$ cat src/rtl/muxn_and_reg.sv
// Registered N-way mux followed by a bitwise AND gate. The result is held in a
// two-entry main/skid buffer so the upstream ready never depends on the downstream ready.
module muxn_and_reg #(
    parameter  int WIDTH  = 1,
    parameter  int NUM_IN = 2,
    localparam int SEL_W  = $clog2(NUM_IN)
) (
    input  logic                    clk_i,
    input  logic                    rst_i,
    input  logic [NUM_IN*WIDTH-1:0] i_i,
    input  logic [SEL_W-1:0]        s_i,
    input  logic [WIDTH-1:0]        b_i,
    input  logic                    valid_i,
    output logic                    ready_o,
    output logic [WIDTH-1:0]        y_o,
    output logic                    valid_o,
    input  logic                    ready_i
);

    logic [WIDTH-1:0] res;
    logic             accept;
    logic             main_free;

    logic             main_vld_q, main_vld_d;
    logic [WIDTH-1:0] main_dat_q, main_dat_d;
    logic             skid_vld_q, skid_vld_d;
    logic [WIDTH-1:0] skid_dat_q, skid_dat_d;

    // Select codes with no matching channel leave res at zero.
    always_comb begin
        res = '0;
        for (int k = 0; k < NUM_IN; k++) begin
            if (s_i == SEL_W'(k)) begin
                res = i_i[k*WIDTH +: WIDTH] & b_i;
            end
        end
    end

    assign ready_o   = !rst_i && !skid_vld_q;
    assign accept    = valid_i && ready_o;
    assign main_free = !main_vld_q || ready_i;

    always_comb begin
        main_vld_d = main_vld_q;
        main_dat_d = main_dat_q;
        skid_vld_d = skid_vld_q;
        skid_dat_d = skid_dat_q;
        if (main_free) begin
            if (skid_vld_q) begin
                main_vld_d = 1'b1;
                main_dat_d = skid_dat_q;
                skid_vld_d = accept;
                if (accept) begin
                    skid_dat_d = res;
                end
            end else if (accept) begin
                main_vld_d = 1'b1;
                main_dat_d = res;
            end else begin
                main_vld_d = 1'b0;
            end
        end else if (accept) begin
            skid_vld_d = 1'b1;
            skid_dat_d = res;
        end
    end

    always_ff @(posedge clk_i) begin
        if (rst_i) begin
            main_vld_q <= 1'b0;
            main_dat_q <= '0;
            skid_vld_q <= 1'b0;
            skid_dat_q <= '0;
        end else begin
            main_vld_q <= main_vld_d;
            main_dat_q <= main_dat_d;
            skid_vld_q <= skid_vld_d;
            skid_dat_q <= skid_dat_d;
        end
    end

    assign y_o     = main_dat_q;
    assign valid_o = main_vld_q;

endmodule

$ cat config.mk
export PLATFORM = asap7
export DESIGN_NAME = muxn_and_reg
export DESIGN_NICKNAME = d
export VERILOG_FILES = /design/src/rtl/muxn_and_reg.sv
export SDC_FILE = /design/constraint.sdc
export NUM_CORES = 1
export LEC_CHECK = 0
export BUFFER_PORTS_ARGS = -buffer_cell BUFx4_ASAP7_75t_R
export CORE_AREA = 1 1 5.1 5.3
export CORNER = WC
export CTS_CLUSTER_SIZE = 12
export DETAILED_ROUTE_END_ITERATION = 10
export DIE_AREA = 0 0 6.1 6.3
export RECOVER_POWER = 50
export SYNTH_ARGS = -nofsm -noshare
export SYNTH_HDL_FRONTEND = slang
export SYNTH_SLANG_ARGS = --single-unit
$ cat constraint.sdc
# times in ps, capacitances in fF
create_clock -name clk_i -period 409 [get_ports clk_i]
set_clock_uncertainty 20 [all_clocks]
set_input_delay 81.8 -clock clk_i [delete_from_list [all_inputs] [get_ports clk_i]]
set_output_delay 81.8 -clock clk_i [all_outputs]
set_load 1 [all_outputs]
$ cat asap7_excerpts/config.mk
# Excerpt of asap7/config.mk
# The design's config.mk overrides what is set with ?=.
export DONT_USE_CELLS          = *x1p*_ASAP7* *xp*_ASAP7*
export DONT_USE_CELLS          += SDF* ICG*
export MIN_ROUTING_LAYER       ?= M2
export MIN_CLK_ROUTING_LAYER   ?= M4
export MAX_ROUTING_LAYER       ?= M7
$ cat asap7_excerpts/tech.lef
# Excerpt of asap7/lef/asap7_tech_1x_201209.lef
LAYER M2
  TYPE ROUTING ;
  DIRECTION HORIZONTAL ;
  WIDTH 0.018 ;
  PITCH 0.045 0.036 ;
END M2
LAYER M3
  TYPE ROUTING ;
  DIRECTION VERTICAL ;
  PITCH 0.036 ;
  WIDTH 0.018 ;
END M3
LAYER M4
  TYPE ROUTING ;
  DIRECTION HORIZONTAL ;
  PITCH 0.048 ;
  WIDTH 0.024 ;
END M4
LAYER M5
  TYPE ROUTING ;
  DIRECTION VERTICAL ;
  PITCH 0.048 ;
  WIDTH 0.024 ;
END M5
LAYER M6
  TYPE ROUTING ;
  DIRECTION HORIZONTAL ;
  PITCH 0.064 ;
  WIDTH 0.032 ;
END M6
LAYER M7
  TYPE ROUTING ;
  DIRECTION VERTICAL ;
  PITCH 0.064 ;
  WIDTH 0.032 ;
  TYPE ROUTING ;
  DIRECTION VERTICAL ;
END M7
# Excerpt of asap7/lef/asap7sc7p5t_28_R_1x_220121a.lef
SITE asap7sc7p5t
  CLASS CORE ;
  SIZE 0.054 BY 0.270 ;
END asap7sc7p5t
$ cat asap7_excerpts/setRC.tcl
# Excerpt of asap7/setRC.tcl
# Resistance in kohm and capacitance in fF, per um of wire. Final timing uses extracted values instead.
set_layer_rc -layer M2 -resistance 4.62311E-02 -capacitance 1.84542E-01
set_layer_rc -layer M3 -resistance 3.63251E-02 -capacitance 1.53955E-01
set_layer_rc -layer M4 -resistance 2.03083E-02 -capacitance 1.89434E-01
set_layer_rc -layer M5 -resistance 1.93005E-02 -capacitance 1.71593E-01
set_layer_rc -layer M6 -resistance 1.18619E-02 -capacitance 1.76146E-01
set_layer_rc -layer M7 -resistance 1.25311E-02 -capacitance 1.47030E-01
set_wire_rc -signal -resistance 3.23151E-02 -capacitance 1.73323E-01
set_wire_rc -clock -resistance 5.13971E-02 -capacitance 1.44549E-01
$ cat asap7_excerpts/cells.lib
/* Parts of the Liberty data used for synthesis and timing (excerpt, values as in the source). It
   holds, for a selection of cell families, the type with the most instances after synthesis (run
   1). It also covers part of the worst setup path after layout (run 1). Some of that path's arcs
   have their delay table, with only the index points near the path's slews and loads. Further
   tables are examples, with their first few index points only. All files have the units and
   conditions of the first. Other cells, attributes and tables are omitted. */
/* asap7/lib/NLDM/asap7sc7p5t_INVBUF_RVT_SS_nldm_220122.lib.gz */
library (asap7sc7p5t_INVBUF_RVT_SS_nldm_211120) {
  delay_model : table_lookup;
  capacitive_load_unit (1,ff);
  leakage_power_unit : "1pW";
  time_unit : "1ps";
  voltage_unit : "1V";
  input_threshold_pct_fall : 50;
  input_threshold_pct_rise : 50;
  nom_temperature : 100;
  nom_voltage : 0.63;
  output_threshold_pct_fall : 50;
  output_threshold_pct_rise : 50;
  slew_lower_threshold_pct_fall : 10;
  slew_lower_threshold_pct_rise : 10;
  slew_upper_threshold_pct_fall : 90;
  slew_upper_threshold_pct_rise : 90;
  operating_conditions (PVT_0P63V_100C) {
    process : 1;
    temperature : 100;
    voltage : 0.63;
  }
  lu_table_template (delay_template_7x7_x1) {
    variable_1 : input_net_transition;
    variable_2 : total_output_net_capacitance;
  }
  cell (BUFx4_ASAP7_75t_R) {
    area : 0.10206;
    pin (Y) {
      direction : output;
      function : "A";
      timing () {
        related_pin : "A";
        timing_sense : positive_unate;
        timing_type : combinational;
        cell_fall (delay_template_7x7_x1) {
          index_1 ("5, 10, 20");
          index_2 ("2.88, 5.76");
          values ( \
            "39.754, 45.3062", \
            "41.3493, 46.899", \
            "44.8485, 50.4083" \
          );
        }
      }
    }
    pin (A) {
      direction : input;
      capacitance : 0.511385;
    }
  }
  cell (INVx1_ASAP7_75t_R) {
    area : 0.04374;
    leakage_power () {
      value : 707.158;
    }
    pin (Y) {
      direction : output;
      function : "!A";
    }
    pin (A) {
      direction : input;
      capacitance : 0.578766;
    }
  }
}
/* asap7/lib/NLDM/asap7sc7p5t_SEQ_RVT_SS_nldm_220123.lib */
library (asap7sc7p5t_SEQ_RVT_SS_nldm_220123) {
  lu_table_template (delay_template_7x7) {
    variable_1 : input_net_transition;
    variable_2 : total_output_net_capacitance;
  }
  power_lut_template (passive_power_template_7x1) {
    variable_1 : input_transition_time;
  }
  cell (DFFHQNx1_ASAP7_75t_R) {
    area : 0.2916;
    leakage_power () {
      value : 3148.24;
    }
    pin (QN) {
      direction : output;
      function : "IQN";
      timing () {
        related_pin : "CLK";
        timing_sense : non_unate;
        timing_type : rising_edge;
        cell_fall (delay_template_7x7) {
          index_1 ("10, 20");
          index_2 ("1.44, 2.88, 5.76");
          values ( \
            "79.0601, 92.1511, 111.196", \
            "82.6789, 95.7604, 114.813" \
          );
        }
      }
    }
    pin (CLK) {
      direction : input;
      capacitance : 0.446638;
      internal_power () {
        when : "(!D * !QN)";
        fall_power (passive_power_template_7x1) {
          index_1 ("5, 10, 20");
          values ( \
            "0.451302, 0.449199, 0.445102" \
          );
        }
      }
    }
    pin (D) {
      direction : input;
      capacitance : 0.524726;
    }
    ff (IQN,IQNN) {
      clocked_on : "CLK";
      next_state : "!D";
    }
  }
}
/* asap7/lib/NLDM/asap7sc7p5t_SIMPLE_RVT_SS_nldm_211120.lib.gz */
library (asap7sc7p5t_SIMPLE_RVT_SS_nldm_211120) {
  lu_table_template (delay_template_7x7_x1) {
    variable_1 : input_net_transition;
    variable_2 : total_output_net_capacitance;
  }
  cell (AND2x2_ASAP7_75t_R) {
    area : 0.08748;
    leakage_power () {
      value : 2258.46;
    }
    pin (Y) {
      direction : output;
      function : "(A * B)";
      timing () {
        related_pin : "A";
        timing_sense : positive_unate;
        timing_type : combinational;
        cell_fall (delay_template_7x7_x1) {
          index_1 ("20, 40, 80, 160");
          index_2 ("1.44, 2.88");
          values ( \
            "34.9035, 39.6551", \
            "42.3114, 47.0452", \
            "54.4402, 59.4088", \
            "70.7507, 76.2048" \
          );
        }
      }
    }
    pin (A) {
      direction : input;
      capacitance : 0.447496;
    }
    pin (B) {
      direction : input;
      capacitance : 0.490388;
    }
  }
  cell (NOR2x1_ASAP7_75t_R) {
    area : 0.08748;
    leakage_power () {
      value : 1352.53;
    }
    pin (Y) {
      direction : output;
      function : "(!A * !B)";
    }
    pin (A) {
      direction : input;
      capacitance : 0.940205;
    }
    pin (B) {
      direction : input;
      capacitance : 0.955654;
    }
  }
}
# Yosys cells after proc, flatten, opt, wreduce, memory -nomap -nowiden

Index checks and enable logic that the tools add are counted.

Flip-flop bits (word level): 4
Input port bits: 8
Word-level logic and storage cells: 27

Equal/unequal tests: 1
Mux-type cells: 11
Bitwise logic cells: 2
Reduce and logical (&&, ||, !) cells: 9

Operator list:

| operator           | count |
|---|---|
| $mux 1             | 11 |
| $reduce_bool 2->1  | 2 |
| $logic_not 1->1    | 3 |
| $and 1x1->1        | 2 |
| $logic_and 1x1->1  | 2 |
| $ne 2x1->1 const B | 1 |
| $reduce_and 2->1   | 1 |
| $logic_or 1x1->1   | 1 |

# Depth between registers and ports, before layout

Gate-level depths: netlist (run 1).

Depth in word-level cells: 6
Gate-level depth with buffers: 5

# Least setup slack after synthesis (run 1)

OpenSTA, ideal clock, no wires.

Path type: flip-flop to flip-flop
Start point: register skid_vld_q
End point: register main_dat_q, in the netlist y_o
Setup time: 7.9 ps
Arrival: 251.0 ps
Data required time: 381.1 ps
Setup slack: 130.1 ps
Cell stages (with the launch flop): 5
Path through: DFFHQNx1 OA21x2 OR3x1 OA211x2 BUFx6f

Longest elaborated chain between the ends: 5
Elaborated cells between the ends (all ways): 6
Classes of those cells: 1 x mux; 5 x reduce/logical

Ends and longest elaborated chain:

| item                        | line | RTL |
|---|---|---|
| from (decl)                 | 26   | `logic skid_vld_q, skid_vld_d;` |
| from (signal assigned)      | 77   | `skid_vld_q <= skid_vld_d;` |
| $logic_not 1->1             | 39   | `assign ready_o = !rst_i && !skid_vld_q;` |
| $logic_and 1x1->1           | 39   |  |
| $logic_and 1x1->1           | 40   | `assign accept = valid_i && ready_o;` |
| $reduce_bool 2->1 (no line) | --   |  |
| $reduce_and 2->1 (no line)  | --   |  |
| to (signal assigned)        | 76   | `main_dat_q <= main_dat_d;` |
| to (decl)                   | 25   | `logic [WIDTH-1:0] main_dat_q, main_dat_d;` |

Parallel ways exist; a longest one is shown, timed or not.
A chain may end at the register's enable or synchronous reset.

# Worst setup path in the final report (run 1)

Start point: register skid_vld_q
End point: output ready_o

Longest elaborated chain between the ends: 2

Ends and longest elaborated chain:

| item              | line | RTL |
|---|---|---|
| $logic_not 1->1   | 39   |  |
| $logic_and 1x1->1 | 39   |  |
| to (decl)         | 14   | `output logic ready_o,` |

Every way passes these cells.

# The excerpt's cells in the synthesized netlist (run 1)

Instances and area:

| cell type       | count | total area (µm²) |
|---|---|---|
| INVx1           | 6     | 0.262 |
| DFFHQNx1        | 4     | 1.166 |
| AND2x2          | 3     | 0.262 |
| NOR2x1          | 3     | 0.262 |
| other types (9) | 13    | 1.283 |
| total           | 29    | 3.237 |

# Worst setup path after layout (run 1), arc by arc

Loads are pin plus wire capacitance. Wire resistance can move a delay away from a plain table lookup.

Path type: flip-flop to output port
Launch clock arrival: 49.9 ps

Arc by arc:

| cell type | timing arc | edges        | input wire delay (ps) | slew at the input (ps) | fanout | output load (fF) | arc delay (ps) | arrival at the output (ps) |
|---|---|---|---|---|---|---|---|---|
| DFFHQNx1  | CLK to QN  | rise to fall | 0.0                   | 15.1                   | 6      | 3.93             | 100.8          | 150.8 |
| AND2x2    | A to Y     | fall to fall | 0.3                   | 66.7                   | 1      | 0.62             | 47.6           | 198.7 |
| BUFx4     | A to Y     | fall to fall | 0.1                   | 13.3                   | 1      | 1.10             | 39.1           | 237.8 |

Arrival: 237.9 ps
Data required time: 307.2 ps
Setup slack: 69.3 ps

==> summary.txt, run 1 <==
Cells and area
  • Share of cells above drive strength 1: approximately half
  • Fillers: 91
  • Total Nets Final: between 50 and 60
  • Layout area overhead: 60.8%
  • Antenna Cells: 0
  • Post-route cell area: 5.21 µm²

Global routing
  • Global-route wire length before repair: a little over 90 µm
  • Vias in the first global route: 265
  • Grt total ovfl: 0
  • Largest net degree at the start of global routing: 7
  • GRT Util Overall: slightly above 2%

Routing
  • Vias/cell: about 3.6
  • Final antenna-violating net count: 0
  • Via Count: 258
  • First-pass DRT Iterations: 1
  • 1st-iter DRT viols: 0
  • DRT Wirelength: 53 µm
  • Routed wire per std cell: 0.746 µm
  • DR DRC count: 0

Worst setup path
  • Critical path depth: 2
  • Startpoint types: register
  • Worst Path Arrival: approximately 240 ps
  • Worst EP required: between 300 and 400 ps
  • R2R depth: 4
  • CP peak stage delay: 101 ps
  • Crit Path Max Fanout: 6
  • Critical path start-end classification: reg2out
  • Critical-path cell list: AND2x2 -> BUFx4
  • CP Capture Type: output port
  • Delay-heaviest family, CP: flip-flops
  • Critical-path top delay cell: DFFHQNx1
  • WP buf/inv: 1

Logic synthesis
  • Synth warn: 1
  • Syn nets: 37
  • Mapped Cells: 29
  • Seq/Total Area, Yosys: between 30 and 40%
  • Post-synthesis adder-cell area fraction: 0%
  • Synth top area cells: DFFHQNx1, AND2x2, AND3x1
  • Post-Synthesis Cell Area: ~3.2 µm²
  • Area share of the largest cell type after synthesis: between 30% and 40%
  • Post-synthesis register bit count: 4
  • Compound-gate portion of the synthesized area: about a fifth
  • Cell taking the most area after synthesis: DFFHQNx1
  • Largest family of logic cells by synthesized area: simple AND/OR/NAND/NOR gates
  • Distinct cells, synth: 13
  • Syn_area_per_cell: around 0.11 µm²
  • Simple-gate portion of the synthesized area: 29.7%
  • XOR/XNOR share of the synthesized area: 0%

STA
  • Final hold vios: 0
  • Tightest Pin Transition: around 75 ps
  • Worst hold slack: 36.7 ps
  • RSZ-0062 raised after global routing: false
  • Setup violators final: 0
  • Fin. max-slew vios: 0
  • Period minus WS final: between 300 and 400 ps
  • Worst relative slew slack: between 70% and 80%
  • Fmax: 2940 MHz
  • Setup TNS: 0 ps
  • Final period util: 83.1%

Clock network
  • Worst skew pair latency: ~50 ps
  • CTS buffer count: 3
  • CTS Hold Buffers Added: 0
  • Clk buf depth: 2
  • Clock Sinks: 4
  • Clk slew on worst S/H paths: between 15 and 20 ps
  • H-tree depth: 1
  • Postcts setup bufs: 0
  • CTS root buf: BUFx2
  • CTS tree: done
  • PostCTS Resize Cnt: 0

Placement
  • Cell Area, Placed: around 5 µm²
  • Dpl hpwl: 47.7 µm
  • IO buf count: 10
  • Placer Congestion: around 0.46

Die
  • Starting Density: 19.7%
  • Die W: about 6.1 µm
  • CORE AREA: between 15 and 20 µm²
  • Die Area: ~38 µm²
  • Ports: 11
  • Rows: 15
  • Die H: 6.30 µm

Hold path
  • Hold path depth: 2
  • Worst Hold Class: in2reg

Power and ir drop
  • Cell leakage power: 56.5 nW
  • VDD IR-drop max: around 0.98 mV
  • Power Density: approximately 4700 nW/µm²

Run status
  • Outcome: complete, no violations

Run
  • Maxcap violations: 0
==> power by group <==
| part | switching [W] | internal [W] | leakage, nW |
|---|---|---|---|
| clock network | 0.00000355 | 0.00000574 | 2.83 |
| logic | 0.00000177 | 0.00000341 | 42.8 |
| registers | 0.000000370 | 0.00000974 | 10.9 |
| total | 0.00000569 | 0.0000189 | 56.5 |
==> area by class of cell <==
| class | instances | area [µm²] | area share, % |
|---|---|---|---|
| clock buffers | 3 | 0.219 | 4.20 |
| inverters | 7 | 0.321 | 6.16 |
| multi-input cells | 17 | 1.60 | 30.8 |
| flip-flops and latches | 4 | 1.17 | 22.4 |
| well taps | 30 | 0.875 | 16.8 |
| repair buffers | 10 | 1.02 | 19.6 |
==> cell families after synthesis <==
| group | Yosys count |
|---|---|
| buf+inv | 8 |
| flops | 4 |
| simple gates | 11 |
| compound gates | 6 |
==> flip-flops by register name, summed over array words and instances, names as in the netlist <==
register / cells
y_o: 1
skid_dat_q: 1
skid_vld_q: 1
valid_o: 1
==> cell usage after synthesis <==
master    instances
OR3x1             2
INVx2             1
AOI21x1           1
AO21x1            1
OAI21x1           1
OA21x2            2
NOR2x1            3
INVx1             6
AND2x2            3
BUFx6f            1
OA211x2           1
DFFHQNx1          4
AND3x1            3
==> stage by stage <==
stage | utilization, % | setup slack [ps] | std cells | power, W
final | 31.7 | 69.3 | 71 | 0.0000246
after global routing | 31.7 | 58.5 | 71 | 0.0000257
after CTS | 31.7 | 66.9 | 71 | 0.0000249
after detailed placement | 30.4 | 91.7 | 68 | 0.0000156
after global placement | 30.4 | 90.4 | 68 | 0.0000156
after floorplan | - | 130 | 29 | 0.0000134
==> placed cells by master, fill, tap and decap left out <==
master     n
BUFx4     10
INVx1      6
DFFHQNx1   4
AND2x2     3
NOR2x1     3
AND3x1     3
BUFx2      3
OA21x2     2
OR3x1      2
AO21x1     1
INVx2      1
AOI21x1    1
OAI21x1    1
OA211x2    1
==> path summary, 6_finish.rpt <==
check / startpoint / end / slack (ps)
setup / recovery: skid_vld_q$_SDFFE_PP0P_ / ready_o / 69
hold / removal: rst_i / valid_o$_SDFFE_PP0P_ / 37
setup reg to reg: valid_o$_SDFFE_PP0P_ / skid_dat_q$_SDFFE_PP0P_ / 128
hold reg to reg: skid_dat_q$_SDFFE_PP0P_ / skid_dat_q$_SDFFE_PP0P_ / 98
==> routing by layer <==
layer	vias to the layer above	routed length [µm]	track usage, %
M1	115	-	-
M2	123	20	3.48
M3	16	17	2.52
M4	4	13	4.13
M5	0	1	0.653
M6	0	0	0
M7	-	0	0
Power figures use the tool's default switching activity.
==> run 2: changes to the inputs <==
==> constraint.sdc (replaced) <==
# times in ps, capacitances in fF
create_clock -name clk_i -period 340 [get_ports clk_i]
set_clock_uncertainty 20 [all_clocks]
set_input_delay 68 -clock clk_i [delete_from_list [all_inputs] [get_ports clk_i]]
set_output_delay 68 -clock clk_i [all_outputs]
set_load 1 [all_outputs]
==> run 2 against run 1 <==
Net effect: final cell count up 1.4%; clock power up 19%; worst hold slack lost 15 ps; power increased by 20%; critical path depth did not move; utilization up 0.44 points; design area up 1.4%; sequential share of layout area is 0.31 points lower; die area unchanged; critical path type unchanged.
==> summary.txt, run 2 (synthesis results as in run 1) <==
Die
  • Starting Density: between 10% and 20%
  • Die Area: roughly 38 µm²
  • Die W: approximately 6 µm
  • Rows: 15
  • CORE AREA: approximately 16 µm²
  • Die H: ~6.3 µm
  • Ports: 11

Global routing
  • Grt total ovfl: 0
  • GRT Util Overall: under 10%
  • GR Util M2: under 10%
  • Largest net degree at the start of global routing: 7
  • M4 usage: between 4 and 5%
  • M3 Usage GRT: ~3%
  • Vias in the first global route: approximately 260
  • GR peak layer: M4
  • Global-route wire length before repair: 98 µm

Routing
  • Routed wire per std cell: between 0.7 and 0.8 µm
  • DRT Wirelength: roughly 52 µm
  • Via Count: ~240
  • DR DRC count: 0
  • First-pass DRT Iterations: 2
  • Final antenna-violating net count: 0
  • 1st-iter DRT viols: 3
  • Vias/cell: 3.35

STA
  • Worst relative slew slack: 76.7%
  • Final period util: a little over nine tenths
  • Fin. max-slew vios: 0
  • Setup TNS: 0 ps
  • Setup violators final: 0
  • RSZ-0062 raised after global routing: false
  • Fmax: slightly above 3000 MHz
  • Final WS setup: about 15 ps
  • Tightest Pin Transition: roughly 75 ps
  • Period minus WS final: 325 ps
  • Final hold vios: 0

Placement
  • Placer Congestion: about 0.46
  • Pre-CTS setup slack: between 40 and 50 ps
  • Dpl hpwl: approximately 49 µm
  • IO buf count: 10

Clock network
  • PostCTS Resize Cnt: 0
  • CTS tree: done
  • H-tree depth: 1
  • Clock Sinks: 4
  • CTS root buf: BUFx2
  • CTS Hold Buffers Added: 0
  • Clk buf depth: 2
  • Postcts setup bufs: 0
  • Clk slew on worst S/H paths: 15 ps
  • Worst skew pair latency: about 50 ps
  • CTS buffer count: 3

Power and ir drop
  • Cell leakage power: 58.2 nW
  • Total power: 0.0000297 W
  • VDD IR-drop max: around 1.3 mV
  • Power Density: approximately 5600 nW/µm²

Worst setup path
  • CP Capture Type: output port
  • Crit Path Max Fanout: 6
  • Startpoint types: register
  • Worst EP required: between 200 and 300 ps
  • Worst Path Arrival: 237 ps
  • Reg2Reg Launch Point: valid_o$_SDFFE_PP0P_
  • Crit path from: skid_vld_q$_SDFFE_PP0P_
  • Critical path start-end classification: reg2out

Cells and area
  • Total Nets Final: 52
  • Share of cells above drive strength 1: roughly half
  • Most common cell after layout, fill and taps aside: BUFx4
  • Layout area overhead: 63.1%
  • Antenna Cells: 0
  • Commonest cells after routing, fill and taps aside: BUFx4, INVx1, BUFx2, DFFHQNx1
  • Fillers: 85

Run status
  • Outcome: complete, no violations

Hold path
  • Worst Min Path Start: rst_i
  • Worst Hold Class: in2reg

Run
  • Maxcap violations: 0
-- run 2: cell count changes in the layout (fill, tap and decap cells not counted) --
cell	change
BUFx2	+1
-- run 2: layout make-up --
type                    instances  area, µm²  share of cell area, %
clock buffers                   3      0.219                   4.14
multi-input cells              17       1.60                   30.4
flip-flops and latches          4       1.17                   22.1
well taps                      30      0.875                   16.6
inverters                       7      0.321                   6.08
repair buffers                 11       1.09                   20.7
-- run 2: path summary, 6_finish.rpt --
path | to | slack, ps | cells past startpoint
max reg2reg | skid_dat_q$_SDFFE_PP0P_ | 63 | 4
min | valid_o$_SDFFE_PP0P_ | 22 | 2
min reg2reg | skid_dat_q$_SDFFE_PP0P_ | 97 | 2
max | ready_o | 15 | 2
-- run 2: worst max-delay path, cell delays in order (launching register included) --
cell and delay, ps:
DFFHQNx1 100, AND2x2 47, BUFx4 39
-- run 2: per-stage QoR --
step / hold WS, ps / cell area (µm²) / cells / util [%]
final: 22.1 / 5.28 / 72 / 32.2
after floorplan: 39.3 / 3.24 / 29 / -
after CTS: 21.5 / 5.28 / 72 / 32.2
after detailed placement: 77.1 / 5.06 / 69 / 30.8
after global placement: 76.7 / 5.06 / 69 / 30.8
after global routing: 20.8 / 5.28 / 72 / 32.2
-- run 2: power breakdown --
group,leakage [nW],internal [W],total (W),switching [W]
clock network,2.83,0.00000689,0.0000111,0.00000417
logic,44.5,0.00000421,0.00000640,0.00000215
registers,10.9,0.0000117,0.0000122,0.000000451
total,58.2,0.0000228,0.0000297,0.00000677
-- run 2: per-layer routing --
layer  routed length (µm)  part of all wire (%)  vias to the layer above
M1                      -                     -                      117
M7                      0                     0                        -
M5                      2                   3.8                        0
M6                      0                     0                        0
M2                     18                    35                      106
M3                     17                    33                       14
M4                     14                    27                        4
==> run 3: changes to the inputs <==
--- a/config.mk
+++ b/config.mk
@@ -11,6 +11,7 @@
 export CTS_CLUSTER_SIZE = 12
 export DETAILED_ROUTE_END_ITERATION = 10
 export DIE_AREA = 0 0 6.1 6.3
+export PLACE_DENSITY = 0.47
 export RECOVER_POWER = 50
 export SYNTH_ARGS = -nofsm -noshare
 export SYNTH_HDL_FRONTEND = slang
==> run 3 against run 2 <==
Net effect: clock power is essentially flat; critical path depth unchanged; largest power group unchanged; first-iteration DRC count down 33%; utilization decreased by 0.44 points; highest routed layer unchanged; design area shrank 1.4%; sequential power about the same; combinational power shrank 1%; worst hold slack improved by 0.35 ps.
==> summary.txt, run 3 (synthesis results as in run 1) <==
Clock network
  • CTS Hold Buffers Added: 0
  • H-tree depth: 1
  • Clock Sinks: 4
  • Worst skew pair latency: 50 ps
  • CTS buffer count: 3
  • Clk buf depth: 2
  • Postcts setup bufs: 0
  • CTS tree: done
  • Clk slew on worst S/H paths: 14 ps
  • PostCTS Resize Cnt: 0
  • CTS root buf: BUFx2

Worst setup path
  • Terminus of the critical flop-to-flop path: skid_dat_q$_SDFFE_PP0P_
  • Worst EP required: roughly 250 ps
  • Crit path from: skid_vld_q$_SDFFE_PP0P_
  • Startpoint types: register
  • CP Capture Type: output port
  • Worst Path Arrival: around 240 ps
  • R2R depth: 4
  • Reg2Reg Launch Point: valid_o$_SDFFE_PP0P_
  • Crit Path Max Fanout: 6
  • R2r setup slk: about 59 ps
  • Critical path start-end classification: reg2out

STA
  • RSZ-0062 raised after global routing: false
  • Tightest Pin Transition: between 70 and 80 ps
  • Period minus WS final: 327 ps
  • Final hold vios: 0
  • Setup TNS: 0 ps
  • Worst relative slew slack: around 76%
  • Fin. max-slew vios: 0
  • Final period util: 96.2%
  • Setup violators final: 0
  • Final WS setup: between 10 and 15 ps
  • Fmax: 3060 MHz

Cells and area
  • Layout area overhead: 60.8%
  • Fillers: 90
  • Post-route cell area: ~5.2 µm²
  • Commonest cells after routing, fill and taps aside: BUFx4, INVx1, DFFHQNx1
  • Antenna Cells: 0
  • Most common cell after layout, fill and taps aside: BUFx4
  • Total Nets Final: just over 50
  • Share of cells above drive strength 1: about half

Die
  • CORE AREA: approximately 16 µm²
  • Die W: just over 6 µm
  • Ports: 11
  • Die H: around 6.3 µm
  • Die Area: roughly 38 µm²
  • Starting Density: 19.7%
  • Rows: 15

Hold path
  • Worst Hold Class: in2reg
  • Worst hold endpoint: valid_o$_SDFFE_PP0P_
  • Worst Min Path Start: rst_i
  • Hold path depth: 2

Routing
  • Routed wire per std cell: just under 0.8 µm
  • Via Count: between 200 and 300
  • Final antenna-violating net count: 0
  • Vias/cell: 3.75
  • First-pass DRT Iterations: 2
  • DRT Wirelength: 56 µm
  • DR DRC count: 0
  • 1st-iter DRT viols: 2

Placement
  • IO buf count: 10
  • Cell Area, Placed: roughly 5.0 µm²
  • Pre-CTS setup slack: ~37 ps
  • Dpl hpwl: 51.3 µm
  • Placer Congestion: around 0.46

Global routing
  • GRT Util Overall: about 2.4%
  • Global-route wire length before repair: 102 µm
  • Largest net degree at the start of global routing: 7
  • Grt total ovfl: 0
  • Vias in the first global route: a little under 300

Power and ir drop
  • Power Density: around 5700 nW/µm²
  • VDD IR-drop max: slightly above 1 mV
  • Cell leakage power: 56.5 nW

Run
  • Maxcap violations: 0

Run status
  • Outcome: complete, no violations
==> run 3: worst max-delay path by stage <==
stage | end | slack (ps)
5_1_grt | ready_o | 3
6_report | ready_o | 13
3_3_place_gp | skid_dat_q$_SDFFE_PP0P_ | 36
2_1_floorplan | y_o$_SDFFE_PP0P_ | 61
4_1_cts | ready_o | 11
3_5_place_dp | skid_dat_q$_SDFFE_PP0P_ | 37
==> run 3: power by group <==
part / internal (W) / switching, W
clock network: 0.00000690 / 0.00000417
registers: 0.0000117 / 0.000000448
logic: 0.00000410 / 0.00000216
==> run 3: critical path: stages (launching register included) <==
cell	delay, ps
DFFHQNx1	101
AND2x2	48
BUFx4	39
==> run 3: metal layers <==
| layer | wire length [µm] | up-vias | track usage, % |
|---|---|---|---|
| M2 | 15 | 122 | 2.96 |
| M6 | 0 | 0 | 0 |
| M5 | 9 | 0 | 3.37 |
| M7 | 0 | - | 0 |
| M4 | 5 | 12 | 1.83 |
| M1 | - | 115 | - |
| M3 | 25 | 17 | 3.82 |
==> run 3: metrics by stage <==
| stage | hold slack [ps] | util (%) | total power, W | instances |
|---|---|---|---|---|
| floorplan | 39.3 | - | 0.0000162 | 29 |
| global placement | 76.6 | 30.4 | 0.0000188 | 68 |
| detailed placement | 76.7 | 30.4 | 0.0000188 | 68 |
| CTS | 22.0 | 31.7 | 0.0000298 | 71 |
| global route | 20.4 | 31.7 | 0.0000308 | 71 |
| finish | 22.5 | 31.7 | 0.0000296 | 71 |
==> run 3: final cells by class <==
type | instances | area, µm² | share of cell area (%)
well taps | 30 | 0.875 | 16.8
inverters | 7 | 0.321 | 6.16
repair buffers | 10 | 1.02 | 19.6
clock buffers | 3 | 0.219 | 4.20
flip-flops and latches | 4 | 1.17 | 22.4
multi-input cells | 17 | 1.60 | 30.8
